$ cat src/rtl/ahb_pkg.sv
// Shared AHB-Lite encodings and the default-slave state type for the
// bus decoder/mux slice.
package ahb_pkg;

  localparam logic [1:0] HTRANS_IDLE   = 2'b00;
  localparam logic [1:0] HTRANS_BUSY   = 2'b01;
  localparam logic [1:0] HTRANS_NONSEQ = 2'b10;
  localparam logic [1:0] HTRANS_SEQ    = 2'b11;

  localparam logic HRESP_OKAY  = 1'b0;
  localparam logic HRESP_ERROR = 1'b1;

  typedef enum logic [1:0] {
    DS_IDLE = 2'b00,
    DS_ERR1 = 2'b01,
    DS_ERR2 = 2'b10
  } ds_state_e;

endpackage

$ cat src/rtl/ahblite_default_slave.sv
// Default slave for unmapped space: two-cycle ERROR response per active
// transfer, plus a saturating count of ERROR responses issued.
module ahblite_default_slave
  import ahb_pkg::*;
#(
  parameter int CNT_W = 8
) (
  input  logic             clk,
  input  logic             rst_n,
  input  logic             start,
  output logic             hreadyout,
  output logic             hresp,
  output logic [CNT_W-1:0] err_cnt
);

  ds_state_e state, state_next;

  always_ff @(posedge clk or negedge rst_n) begin
    if (!rst_n) state <= DS_IDLE;
    else        state <= state_next;
  end

  always_comb begin
    state_next = state;
    hreadyout  = 1'b1;
    hresp      = HRESP_OKAY;
    case (state)
      DS_IDLE: begin
        if (start) state_next = DS_ERR1;
      end
      DS_ERR1: begin
        hreadyout  = 1'b0;
        hresp      = HRESP_ERROR;
        state_next = DS_ERR2;
      end
      DS_ERR2: begin
        hresp      = HRESP_ERROR;
        state_next = start ? DS_ERR1 : DS_IDLE;
      end
      default: state_next = DS_IDLE;
    endcase
  end

  // ERR1 can never follow ERR1, so next==ERR1 marks exactly one entry.
  always_ff @(posedge clk or negedge rst_n) begin
    if (!rst_n)
      err_cnt <= '0;
    else if (state_next == DS_ERR1 && err_cnt != {CNT_W{1'b1}})
      err_cnt <= err_cnt + CNT_W'(1);
  end

endmodule

$ cat src/rtl/ahblite_bus_decoder_mux.sv
// AHB-Lite slave-side interconnect: address decode into windows, registered
// data-phase select, response mux and a built-in default slave.
module ahblite_bus_decoder_mux
  import ahb_pkg::*;
#(
  parameter int                      NUM_PORTS = 4,
  parameter logic [NUM_PORTS-1:0]    PORT_EN   = 4'b1111,
  parameter logic [32*NUM_PORTS-1:0] PORT_BASE =
    {32'h40000010, 32'h40000000, 32'h20000000, 32'h00000000},
  parameter logic [32*NUM_PORTS-1:0] PORT_MASK =
    {32'hFFFFFFF0, 32'hFFFFFFF0, 32'hFFFF0000, 32'hFFFF0000},
  parameter int                      CNT_W     = 8
) (
  input  logic                      HCLK,
  input  logic                      HRESETn,
  input  logic [31:0]               HADDR,
  input  logic [1:0]                HTRANS,
  input  logic                      HREADY,
  output logic [NUM_PORTS-1:0]      HSEL_S,
  input  logic [32*NUM_PORTS-1:0]   HRDATA_S,
  input  logic [NUM_PORTS-1:0]      HREADYOUT_S,
  input  logic [NUM_PORTS-1:0]      HRESP_S,
  output logic [31:0]               HRDATA,
  output logic                      HREADYOUT,
  output logic                      HRESP,
  output logic [CNT_W-1:0]          ERR_CNT
);

  localparam logic [NUM_PORTS:0] SEL_DEFAULT = {1'b1, {NUM_PORTS{1'b0}}};

  logic [NUM_PORTS-1:0] hit;
  logic                 hit_any;
  logic                 active;
  logic                 ds_start;
  logic                 ds_ready;
  logic                 ds_resp;
  logic [NUM_PORTS:0]   sel_q;

  for (genvar i = 0; i < NUM_PORTS; i++) begin : g_hit
    assign hit[i] = PORT_EN[i] &
                    ((HADDR & PORT_MASK[32*i +: 32]) == PORT_BASE[32*i +: 32]);
  end

  // Lowest-index hit wins when windows overlap.
  always_comb begin
    HSEL_S  = '0;
    hit_any = 1'b0;
    for (int i = 0; i < NUM_PORTS; i++) begin
      if (hit[i] && !hit_any) begin
        HSEL_S[i] = 1'b1;
        hit_any   = 1'b1;
      end
    end
  end

  assign active   = (HTRANS == HTRANS_NONSEQ) || (HTRANS == HTRANS_SEQ);
  assign ds_start = HREADY && !hit_any && active;

  always_ff @(posedge HCLK or negedge HRESETn) begin
    if (!HRESETn)
      sel_q <= SEL_DEFAULT;
    else if (HREADY)
      sel_q <= hit_any ? {1'b0, HSEL_S} : SEL_DEFAULT;
  end

  ahblite_default_slave #(
    .CNT_W(CNT_W)
  ) u_default_slave (
    .clk      (HCLK),
    .rst_n    (HRESETn),
    .start    (ds_start),
    .hreadyout(ds_ready),
    .hresp    (ds_resp),
    .err_cnt  (ERR_CNT)
  );

  // Response path follows the registered data-phase select only.
  always_comb begin
    HRDATA    = '0;
    HREADYOUT = ds_ready;
    HRESP     = ds_resp;
    for (int i = 0; i < NUM_PORTS; i++) begin
      if (sel_q[i]) begin
        HRDATA    = HRDATA_S[32*i +: 32];
        HREADYOUT = HREADYOUT_S[i];
        HRESP     = HRESP_S[i];
      end
    end
  end

endmodule

$ cat config.mk
export PLATFORM = asap7
export DESIGN_NAME = ahblite_bus_decoder_mux
export DESIGN_NICKNAME = d
export VERILOG_FILES = /design/src/rtl/ahb_pkg.sv /design/src/rtl/ahblite_default_slave.sv /design/src/rtl/ahblite_bus_decoder_mux.sv
export SDC_FILE = /design/constraint.sdc
export NUM_CORES = 1
export LEC_CHECK = 0
export ABC_AREA = 1
export BUFFER_PORTS_ARGS = -buffer_cell BUFx3_ASAP7_75t_R
export CAP_MARGIN = 20
export CORE_MARGIN = 1
export CORE_UTILIZATION = 44
export CORNER = BC
export DETAILED_ROUTE_END_ITERATION = 8
export PLACE_DENSITY = 0.84
export SKIP_CTS_REPAIR_TIMING = 1
export SYNTH_ARGS = -nofsm -noshare
export SYNTH_HDL_FRONTEND = slang
export SYNTH_SLANG_ARGS = --single-unit
export TNS_END_PERCENT = 1
$ cat constraint.sdc
# times in ps, capacitances in fF
create_clock -name HCLK -period 500 [get_ports HCLK]
set_input_delay 50 -clock HCLK [delete_from_list [all_inputs] [get_ports HCLK]]
set_output_delay 50 -clock HCLK [all_outputs]
set_load 3 [all_outputs]
==> summary.txt, run 1 <==
Synth
  – XOR/XNOR share of the synthesized area: 0.0149
  – Leading post-synthesis cells by cell area: DFFASRHQNx1_ASAP7_75t_R 16%, AO221x1_ASAP7_75t_R 15%, AO22x1_ASAP7_75t_R 13%, OA21x2_ASAP7_75t_R 11%, NOR2x1_ASAP7_75t_R 7.0%
  – Area share of the largest cell type after synthesis: 0.164
  – Mapped cell area: 32.3 sq um
  – Seq/Total Area, Yosys: 0.164
  – Dominant combinational cell family by area after synthesis: compound AO/OA/AOI/OAI gates
  – Syn Inst Count: approximately 260
  – Area share of and/or/nand/nor cells after synthesis: 0.269
  – Compound-gate portion of the synthesized area: 0.455
  – Post-synthesis area per instance: between 0.1 and 0.15 sq um
  – Number of distinct standard cells referenced by the synthesized netlist: 33
  – Synthesis-stage register bit count: 14
  – YS warnings: 1
  – Biggest area consumer among synthesized cells: DFFASRHQNx1_ASAP7_75t_R
  – Adder-cell share of the synthesized area: 0

Power
  – Power density over cell area: 4330 mW/mm^2
  – Cell Int Power: roughly 0.14 mW
  – Net Sw Power: 0.0874 mW
  – Power share of the sequential group: 0.256
  – Worst supply voltage drop on vdd: 1.84 mV
  – Tot Pwr: approximately 0.23 mW
  – Leak: between 30 and 40 nW
  – Switching part of the total: 0.386
  – Clock Power Share: 0.137
  – Logic gate share of total power: 0.606

Critical path
  – Crit path capture type: output port
  – Data arrival time at the worst-slack endpoint: 250 ps
  – Critical path launch point type: register
  – Category of the most critical setup path: reg2out
  – Required time of the critical path: approximately 450 ps
  – Terminus of the critical flop-to-flop path: u_default_slave.err_cnt[4]
  – Setup crit end: HREADYOUT
  – Launch point of the critical path: sel_q[1]
  – Flop2flop setup slack: 290 ps
  – Critical R2R Launch: u_default_slave.err_cnt[0]
  – Largest fanout of any net on the critical path: 33
  – Worst-case reg-to-reg path depth: 7

STA
  – Hold Slack: roughly 14 ps
  – Worst slew slack as a fraction of its limit: 0.504
  – Worst-case setup margin in the final layout: approximately 200 ps
  – Setup repair after global routing missed its margin: false
  – Transition time at the pin with the least slew margin: 159 ps
  – Final-report max-slew violation count: 0
  – Minimum period implied by the final worst setup slack: 300 ps
  – Final cycle utilization of the critical path: 0.600
  – Hold violation total from the final report: 0
  – Max Clock Freq: ~3300 MHz
  – Setup Skew: 2.48 ps
  – Setup Viol. Count Final: 0
  – Accumulated negative setup slack: 0 ps

Finish
  – Number of standard cells in the layout, taps in and fillers out: roughly 530
  – FF+latch area: between 5 and 6 sq um
  – # diodes: 0
  – Footprint of the multi-input gates: 23.8 sq um
  – Final-layout fill cell count: 388
  – Share of post-route cells with drive strength above 1: 0.633
  – Post-route core utilization: 0.731
  – Final std cell area, no fill: 52.2 sq um
  – Relative area change from synthesis to final layout: 61.8%
  – Final net count: around 640

GRT
  – Via count of the first global-routing pass: roughly 3400
  – Global-route wire length before repair: about 1.7 mm
  – All-layer global routing usage: 0.121
  – GR Overflow Total: 0
  – Pin count of the biggest net entering global routing: 36

Clocking
  – Clock latency on the worst-skew pair: 32 ps
  – CTS Buf Count: 3
  – Max H-tree Level: 1
  – Library cell used as clock root buffer: BUFx2_ASAP7_75t_R
  – Number of clock sinks: 14
  – Clock tree from TritonCTS: built
  – Buffer levels on the longest clock path: 2
  – Reg clk slew, reported paths: 19 ps

Route
  – Wire per inst: between 2 and 2.5 microns
  – Remaining antenna violation count after routing: 0
  – Detailed Routing Iterations Pass 1: 4
  – Iter 0 DRT Violations: approximately 140
  – Wire length reported by the detailed router: 1.15 mm
  – Vias per cell: about 7
  – Remaining design rule violation count: 0
  – Vias after detailed routing: 3658

Outcome
  – Result of the run: completed

Placed design
  – Routability cong.: 0.597
  – DP Area: slightly above 50 sq um
  – Worst setup slack after placement: 235 ps
  – Sum of net half-perimeters after detailed placement: roughly 940 microns
  – # port buffers: 213
  – Post-Place Cells: around 530

Die
  – Number of rows in the core area: 31
  – I/O Pins: 219
  – Die outline area: approximately 110 sq um
  – Initial standard-cell utilization of the core: 0.452
  – Die H: 10.6 microns
  – Die width: approximately 11 microns
  – Std-Cell Core Area: slightly above 70 sq um

Flow run
  – Max-cap violations: 0

Min path
  – Worst hold path class: in2async
## synth_stat cells, drive strengths merged
master and number:
NAND3 4, OR3 1, AND2 8, NOR2 35, AOI21 7, BUF 22
NOR3 6, TIEHI 1, XOR2 3, OA211 1, OR2 3, AO221 33
OAI21 3, AOI221 1, AO21 7, AO22 32, DFFASRHQN 14, OA21 35
INV 24, NAND2 15, AND3 3
## kinds of logic after synthesis
kind of cell | Yosys count
xor gates and xnor gates | 3
other | 1
buffers and inverters | 46
DFF | 14
AOI/OAI and AO/OA | 119
and+or+nand+nor | 75
## sequential cells by signal, indices dropped and copies added (netlist names)
name and cells:
u_default_slave.err_cnt 8, u_default_slave.state 2, sel_q 4
## worst max-delay path: stages (launching register included)
cell,delay (ps)
DFFASRHQNx1_ASAP7_75t_R,52
INVx1_ASAP7_75t_R,15
NOR2x1_ASAP7_75t_R,58
AO221x1_ASAP7_75t_R,42
OA21x2_ASAP7_75t_R,17
AO21x1_ASAP7_75t_R,15
BUFx3_ASAP7_75t_R,16
## final cells by class
class | instances | share of cell area
repair buffers | 216 | 0.362
flip-flops and latches | 14 | 0.102
clock buffers | 4 | 0.00754
inverters | 24 | 0.0262
tie cells | 14 | 0.0117
well taps | 62 | 0.0346
multi-input cells | 197 | 0.456
## layout by cell type, fill, tap and decap left out, types with 5 or more instances in the layout
cell type / count
NOR3x1_ASAP7_75t_R: 5
NAND2x1_ASAP7_75t_R: 9
INVx1_ASAP7_75t_R: 15
AOI21x1_ASAP7_75t_R: 7
AND2x2_ASAP7_75t_R: 6
NOR2x2_ASAP7_75t_R: 9
BUFx3_ASAP7_75t_R: 216
DFFASRHQNx1_ASAP7_75t_R: 14
OA21x2_ASAP7_75t_R: 35
TIEHIx1_ASAP7_75t_R: 14
AO221x1_ASAP7_75t_R: 33
NAND2x2_ASAP7_75t_R: 6
AO22x1_ASAP7_75t_R: 32
AO21x1_ASAP7_75t_R: 7
NOR2x1_ASAP7_75t_R: 26
## per-layer routing
| metal | global-route usage | vias up | wire, microns |
|---|---|---|---|
| M6 | 0 | 0 | 0 |
| M4 | 0.0562 | 87 | 191 |
| M3 | 0.219 | 387 | 478 |
| M5 | 0.0517 | 0 | 90 |
| M2 | 0.269 | 1819 | 390 |
| M7 | 0 | - | 0 |
| M1 | - | 1365 | - |
## how the worst min path moves through the flow
stage | cells after the start | start | endpoint
floorplan | 0 | HRESETn | sel_q[0]
global placement | 2 | u_default_slave.state[1] | u_default_slave.state[1]
detailed placement | 2 | u_default_slave.state[1] | u_default_slave.state[1]
CTS | 1 | HRESETn | u_default_slave.err_cnt[7]
global route | 1 | HRESETn | u_default_slave.err_cnt[5]
finish | 1 | HRESETn | u_default_slave.err_cnt[5]
## power by group through the flow
stage	combinational (mW)	clock [mW]	sequential, mW
floorplan	0.0764	0	0.0583
global placement	0.136	0	0.0590
detailed placement	0.137	0	0.0591
CTS	0.138	0.0310	0.0581
global route	0.143	0.0329	0.0587
finish	0.137	0.0311	0.0580
(Power assumes the default switching activity.)
==> run 2: changes to the inputs <==
Settings changed: CORE_UTILIZATION 44 to 41, PLACE_DENSITY 0.84 to 0.79.
Clock period 500 ps to 280 ps, I/O delays scaled along.
==> summary.txt, run 2 (synthesis results as in run 1) <==
Power
  – Tot Pwr: about 0.41 mW
  – Cell Int Power: 0.248 mW
  – Worst supply voltage drop on vdd: 3.44 mV
  – Clock Power Share: 0.135
  – Switching part of the total: 0.388
  – Power density over cell area: 7700 mW/mm^2
  – Power share of the sequential group: 0.255
  – Logic gate share of total power: 0.609
  – Leak: 36.6 nW
  – Net Sw Power: ~0.16 mW

Min path
  – Worst hold path class: in2async

Finish
  – Register containing the most flip-flops in the final layout: u_default_slave.err_cnt
  – Max FFs per register: 8
  – Relative area change from synthesis to final layout: 62.9%
  – Top Registers: u_default_slave.err_cnt: 8 flops, sel_q: 4 flops, u_default_slave.state: 2 flops
  – Number of standard cells in the layout, taps in and fillers out: around 540
  – Share of post-route cells with drive strength above 1: 0.636
  – Highest-count cells in the layout ignoring fill and taps: 217 x BUFx3_ASAP7_75t_R, 35 x OA21x2_ASAP7_75t_R, 33 x AO221x1_ASAP7_75t_R
  – Final-layout fill cell count: roughly 450
  – # diodes: 0
  – Most common library cell in the layout ignoring fill and taps: BUFx3_ASAP7_75t_R
  – Post-route core utilization: 0.692
  – Final net count: roughly 650

GRT
  – Via count of the first global-routing pass: around 3400
  – Global-route wire length before repair: around 1.8 mm
  – GR Overflow Total: 0
  – All-layer global routing usage: 0.119
  – Pin count of the biggest net entering global routing: 36

Placed design
  – # port buffers: about 210
  – Sum of net half-perimeters after detailed placement: just under 1 mm
  – Routability cong.: 0.596
  – Post-Place Cells: ~530

Clocking
  – Clock latency on the worst-skew pair: 31 ps
  – Buffer levels on the longest clock path: 2
  – CTS Buf Count: 3
  – Clock tree from TritonCTS: built
  – Reg clk slew, reported paths: 19 ps
  – Number of clock sinks: 14
  – Library cell used as clock root buffer: BUFx2_ASAP7_75t_R
  – Max H-tree Level: 1

Die
  – Die outline area: roughly 120 sq um
  – Die width: roughly 11 microns
  – Std-Cell Core Area: 76.0 sq um
  – Initial standard-cell utilization of the core: 0.424
  – Number of rows in the core area: 32
  – Die H: about 11 microns
  – I/O Pins: 219

STA
  – Hold Slack: approximately 4.6 ps
  – Final-report max-slew violation count: 0
  – Transition time at the pin with the least slew margin: around 140 ps
  – Worst slew slack as a fraction of its limit: 0.576
  – Setup repair after global routing missed its margin: false
  – Setup Viol. Count Final: 0
  – Hold violation total from the final report: 0
  – Minimum period implied by the final worst setup slack: around 250 ps
  – Final cycle utilization of the critical path: 0.908
  – Max Clock Freq: between 3000 and 4000 MHz
  – Setup Skew: between 2 and 2.5 ps
  – Accumulated negative setup slack: 0 ps

Route
  – Detailed Routing Iterations Pass 1: 4
  – Wire per inst: approximately 2.2 microns
  – Routed wl M4: between 150 and 200 microns
  – Remaining design rule violation count: 0
  – Remaining antenna violation count after routing: 0
  – Iter 0 DRT Violations: 153
  – Wire length reported by the detailed router: roughly 1.2 mm
  – Vias after detailed routing: about 3600
  – Total routed wire length on the M2 layer: around 420 microns
  – Routed M3 length: around 500 microns
  – Top layer reached by signal wires: M5
  – Vias per cell: 6.74

Critical path
  – Category of the most critical setup path: reg2out
  – CP max stage delay: about 52 ps
  – Worst-case reg-to-reg path depth: 7
  – Cell with the largest stage delay on the worst path: DFFASRHQNx1_ASAP7_75t_R
  – Largest fanout of any net on the critical path: 18
  – Critical R2R Launch: u_default_slave.err_cnt[0]
  – Required time of the critical path: roughly 250 ps
  – Flop2flop setup slack: ~73 ps
  – Critical path launch point type: register
  – Terminus of the critical flop-to-flop path: u_default_slave.err_cnt[4]
  – Crit path capture type: output port
  – Data arrival time at the worst-slack endpoint: approximately 230 ps
  – List of cells traversed by the critical path: INVx1 -> NOR2x1 -> BUFx6f -> AO221x1 -> AO22x1 -> BUFx3

Flow run
  – Max-cap violations: 0

Outcome
  – Result of the run: completed
[run 2: changes by cell type in the layout (fill, tap and decap cells not counted)]
cell,delta
BUFx6f_ASAP7_75t_R,+1
BUFx3_ASAP7_75t_R,+1
BUFx2_ASAP7_75t_R,+1
[run 2: worst max-delay path by stage]
stage,from,endpoint,depth (start not counted)
after detailed placement,sel_q[1],HRDATA[0],6
after CTS,sel_q[1],HRDATA[0],6
after global placement,sel_q[1],HRDATA[0],6
after global routing,sel_q[1],HRDATA[0],6
final,sel_q[1],HRDATA[0],6
after floorplan,sel_q[1],HRDATA[14],5
[run 2: metrics by stage]
| stage | cell area, sq um | setup slack [ps] |
|---|---|---|
| 6_report | 52.6 | 25.8 |
| 5_1_grt | 52.6 | 16.3 |
| 4_1_cts | 52.5 | 26.8 |
| 3_5_place_dp | 52.1 | 62.4 |
| 3_3_place_gp | 52.1 | 64.0 |
| 2_1_floorplan | 32.8 | 91.5 |
[run 2: critical path: cells and delay by family, from the launching register on]
kind | cells | cell delay, ps
compound gates | 2 | 43
buf+inv | 3 | 61
flops | 1 | 52
simple gates | 1 | 35
[run 2: power by group through the flow]
| stage | Combinational [mW] | Sequential, mW | Clock [mW] |
|---|---|---|---|
| after floorplan | 0.136 | 0.104 | 0 |
| after global placement | 0.244 | 0.105 | 0 |
| after detailed placement | 0.247 | 0.105 | 0 |
| after CTS | 0.248 | 0.104 | 0.0553 |
| after global routing | 0.258 | 0.105 | 0.0571 |
| final | 0.247 | 0.103 | 0.0548 |
[run 2: metal layers]
| metal | global-route usage | up-vias |
|---|---|---|
| M1 | - | 1371 |
| M2 | 0.267 | 1807 |
| M3 | 0.213 | 346 |
| M4 | 0.0612 | 89 |
| M5 | 0.0444 | 0 |
| M6 | 0 | 0 |
| M7 | 0 | - |
[run 2: cell type report]
cell class	instances	area, sq um	share of cell area
timing repair buffer	219	19.2	0.365
inverter	24	1.37	0.0261
sequential	14	5.31	0.101
tie	14	0.612	0.0116
tap	64	1.87	0.0355
clock buffer	4	0.394	0.00749
multi-input combinational	197	23.8	0.453
==> run 3: changes to the inputs <==
Settings changed: ABC_AREA 1 to default, CORE_UTILIZATION 41 to 37, PLACE_DENSITY 0.79 to 0.78.
==> summary.txt, run 3 <==
Placed design
  – # port buffers: approximately 210
  – Worst setup slack after placement: 51.4 ps
  – Post-Place Cells: roughly 480
  – Sum of net half-perimeters after detailed placement: slightly below 900 microns
  – Routability cong.: between 0.5 and 0.6

Clocking
  – Max H-tree Level: 1
  – Reg clk slew, reported paths: 17 ps
  – Number of clock sinks: 14
  – CTS Buf Count: 3
  – Library cell used as clock root buffer: BUFx2_ASAP7_75t_R
  – Buffer levels on the longest clock path: 2
  – Clock tree from TritonCTS: built
  – Clock latency on the worst-skew pair: ~30 ps

Die
  – Die outline area: 107 sq um
  – Std-Cell Core Area: approximately 67 sq um
  – Initial standard-cell utilization of the core: 0.384
  – Die width: between 10 and 15 microns
  – I/O Pins: 219
  – Number of rows in the core area: 30
  – Die H: just over 10 microns

Flow run
  – Max-cap violations: 0

Critical path
  – Critical path launch point type: register
  – List of cells traversed by the critical path: INVx1 -> AND2x2 -> AO221x1 -> OA211x2 -> AO21x1 -> BUFx3
  – Critical R2R Launch: u_default_slave.err_cnt[1]
  – Crit path capture type: output port
  – CP max stage delay: 48 ps
  – Category of the most critical setup path: reg2out
  – Required time of the critical path: between 200 and 300 ps
  – Largest fanout of any net on the critical path: 32
  – Terminus of the critical flop-to-flop path: u_default_slave.err_cnt[5]
  – Cell with the largest stage delay on the worst path: DFFASRHQNx1_ASAP7_75t_R
  – Worst-case reg-to-reg path depth: 5
  – Flop2flop setup slack: between 70 and 80 ps
  – CP top delay family: compound AO/OA/AOI/OAI gates
  – Critical path buffer and inverter count: 2
  – Data arrival time at the worst-slack endpoint: 239 ps

STA
  – Setup repair after global routing missed its margin: false
  – Minimum period implied by the final worst setup slack: around 270 ps
  – Hold violation total from the final report: 0
  – Final-report max-slew violation count: 0
  – Final cycle utilization of the critical path: 0.953
  – Worst-case setup margin in the final layout: roughly 13 ps
  – Setup Viol. Count Final: 0
  – Worst slew slack as a fraction of its limit: 0.717
  – Accumulated negative setup slack: 0 ps
  – Max Clock Freq: 3750 MHz
  – Transition time at the pin with the least slew margin: slightly above 90 ps
  – Setup Skew: around 2 ps

Finish
  – Share of post-route cells with drive strength above 1: 0.641
  – Register containing the most flip-flops in the final layout: u_default_slave.err_cnt
  – Top Registers: u_default_slave.err_cnt: 8 flops, sel_q: 4 flops, u_default_slave.state: 2 flops
  – Most common library cell in the layout ignoring fill and taps: BUFx3_ASAP7_75t_R
  – Final net count: about 600
  – Relative area change from synthesis to final layout: 78.1%
  – Highest-count cells in the layout ignoring fill and taps: 217 x BUFx3_ASAP7_75t_R, 39 x AO21x1_ASAP7_75t_R, 34 x OA211x2_ASAP7_75t_R
  – Number of standard cells in the layout, taps in and fillers out: about 500
  – Max FFs per register: 8
  – # diodes: 0

Route
  – Detailed Routing Iterations Pass 1: 4
  – Remaining design rule violation count: 0
  – Remaining antenna violation count after routing: 0
  – Wire per inst: between 2 and 2.5 microns
  – Wire length reported by the detailed router: approximately 1.1 mm
  – Iter 0 DRT Violations: ~220
  – Vias per cell: approximately 7
  – Vias after detailed routing: around 3400

Synth
  – Most instantiated library cell after synthesis: AO21x1_ASAP7_75t_R
  – Post-synth ARST share: 1.00
  – Synthesis-stage register bit count: 14
  – Dominant register cell in the synthesized netlist: DFFASRHQNx1_ASAP7_75t_R
  – Dominant combinational cell family by area after synthesis: compound AO/OA/AOI/OAI gates
  – Area share of the largest cell type after synthesis: 0.207
  – Area share of and/or/nand/nor cells after synthesis: 0.157
  – Commonest cells post-synth: 39 x AO21x1_ASAP7_75t_R, 34 x OA211x2_ASAP7_75t_R, 32 x AO221x1_ASAP7_75t_R, 21 x BUFx2_ASAP7_75t_R, 18 x INVx1_ASAP7_75t_R
  – Number of distinct standard cells referenced by the synthesized netlist: 28
  – Seq/Total Area, Yosys: 0.207
  – Leading post-synthesis cells by cell area: DFFASRHQNx1_ASAP7_75t_R 21%, AO221x1_ASAP7_75t_R 18%, OA211x2_ASAP7_75t_R 15%, AO21x1_ASAP7_75t_R 13%, BUFx2_ASAP7_75t_R 6.0%
  – Mapped cell area: around 26 sq um
  – Syn Inst Count: ~210
  – Post-synthesis area per instance: 0.121 sq um
  – Biggest area consumer among synthesized cells: DFFASRHQNx1_ASAP7_75t_R
  – Compound-gate portion of the synthesized area: 0.495
  – YS warnings: 1
  – Adder-cell share of the synthesized area: 0
  – XOR/XNOR share of the synthesized area: 0.0443

GRT
  – All-layer global routing usage: 0.118
  – Global-route wire length before repair: 1.63 mm
  – Via count of the first global-routing pass: between 3000 and 4000
  – GR Overflow Total: 0
  – Pin count of the biggest net entering global routing: 37

Power
  – Worst supply voltage drop on vdd: roughly 3.2 mV
  – Tot Pwr: 0.365 mW
  – Leak: 33.2 nW
  – Power density over cell area: around 8000 mW/mm^2

Outcome
  – Result of the run: completed

Min path
  – Worst hold path class: in2async
-- run 3: cell types whose count changed after synthesis, moves of 5 or more --
cell                 change
OA211x2_ASAP7_75t_R     +33
AO21x1_ASAP7_75t_R      +32
OA21x2_ASAP7_75t_R      -32
AO22x1_ASAP7_75t_R      -31
NOR2x1_ASAP7_75t_R      -18
NAND2x1_ASAP7_75t_R      -8
NOR2x2_ASAP7_75t_R       -7
OR4x1_ASAP7_75t_R        +7
AOI21x1_ASAP7_75t_R      -6
NAND2x2_ASAP7_75t_R      -6
AND4x1_ASAP7_75t_R       +5
NOR3x1_ASAP7_75t_R       -5
XNOR2x2_ASAP7_75t_R      +5
-- run 3: kinds of logic (layout without fill, tap and decap cells) --
kind of cell              after synthesis  after routing
xor gates and xnor gates                7              7
other                                   1             14
DFF                                    14             14
and+or+nand+nor                        40             40
buffers and inverters                  40            240
AOI/OAI and AO/OA                     111            111
-- run 3: final cells by class --
type / instances / area (sq um)
Timing Repair Buffer: 219 / 19.2
Sequential cell: 14 / 5.31
Inverter: 18 / 0.787
Clock buffer: 3 / 0.219
Multi-Input combinational cell: 158 / 17.9
Fill cell: 360 / 21.2
Tie cell: 14 / 0.612
Tap cell: 60 / 1.75
-- run 3: metal layers --
| metal | share of wire | wire length [microns] | GRT usage | vias up |
|---|---|---|---|---|
| M2 | 0.34 | 373 | 0.263 | 1639 |
| M6 | 0 | 0 | 0 | 0 |
| M3 | 0.40 | 436 | 0.197 | 421 |
| M5 | 0.074 | 80 | 0.0530 | 0 |
| M7 | 0 | 0 | 0 | - |
| M4 | 0.18 | 196 | 0.0685 | 95 |
| M1 | - | - | - | 1264 |
-- run 3: worst reg2reg max path: stages (launching register included) --
cell                     delay (ps)
DFFASRHQNx1_ASAP7_75t_R          57
OR4x1_ASAP7_75t_R                35
OR5x1_ASAP7_75t_R                36
AND2x2_ASAP7_75t_R               20
AND5x1_ASAP7_75t_R               21
XNOR2x2_ASAP7_75t_R              21
-- run 3: worst max path at each step --
| stage | from | endpoint | slack, ps | depth (start not counted) |
|---|---|---|---|---|
| final | sel_q[0] | HRDATA[18] | 13 | 6 |
| after global routing | sel_q[0] | HRDATA[18] | 7 | 6 |
| after CTS | sel_q[0] | HRDATA[18] | 18 | 6 |
| after detailed placement | HADDR[22] | u_default_slave.err_cnt[5] | 51 | 6 |
| after global placement | HADDR[22] | u_default_slave.err_cnt[5] | 51 | 6 |
| after floorplan | sel_q[0] | HRDATA[14] | 84 | 6 |
-- run 3: stage by stage --
stage,hold WS (ps),utilization,instance area [sq um]
after detailed placement,32.1,0.679,45.5
final,4.71,0.684,45.8
after global placement,32.1,0.679,45.5
after floorplan,11.1,-,26.3
after global routing,4.05,0.684,45.8
after CTS,-5.94,0.683,45.7
-- run 3: power breakdown --
group | switching [mW] | internal (mW)
Sequential | 0.0280 | 0.0965
Combinational | 0.0739 | 0.130
Clock | 0.0225 | 0.0146
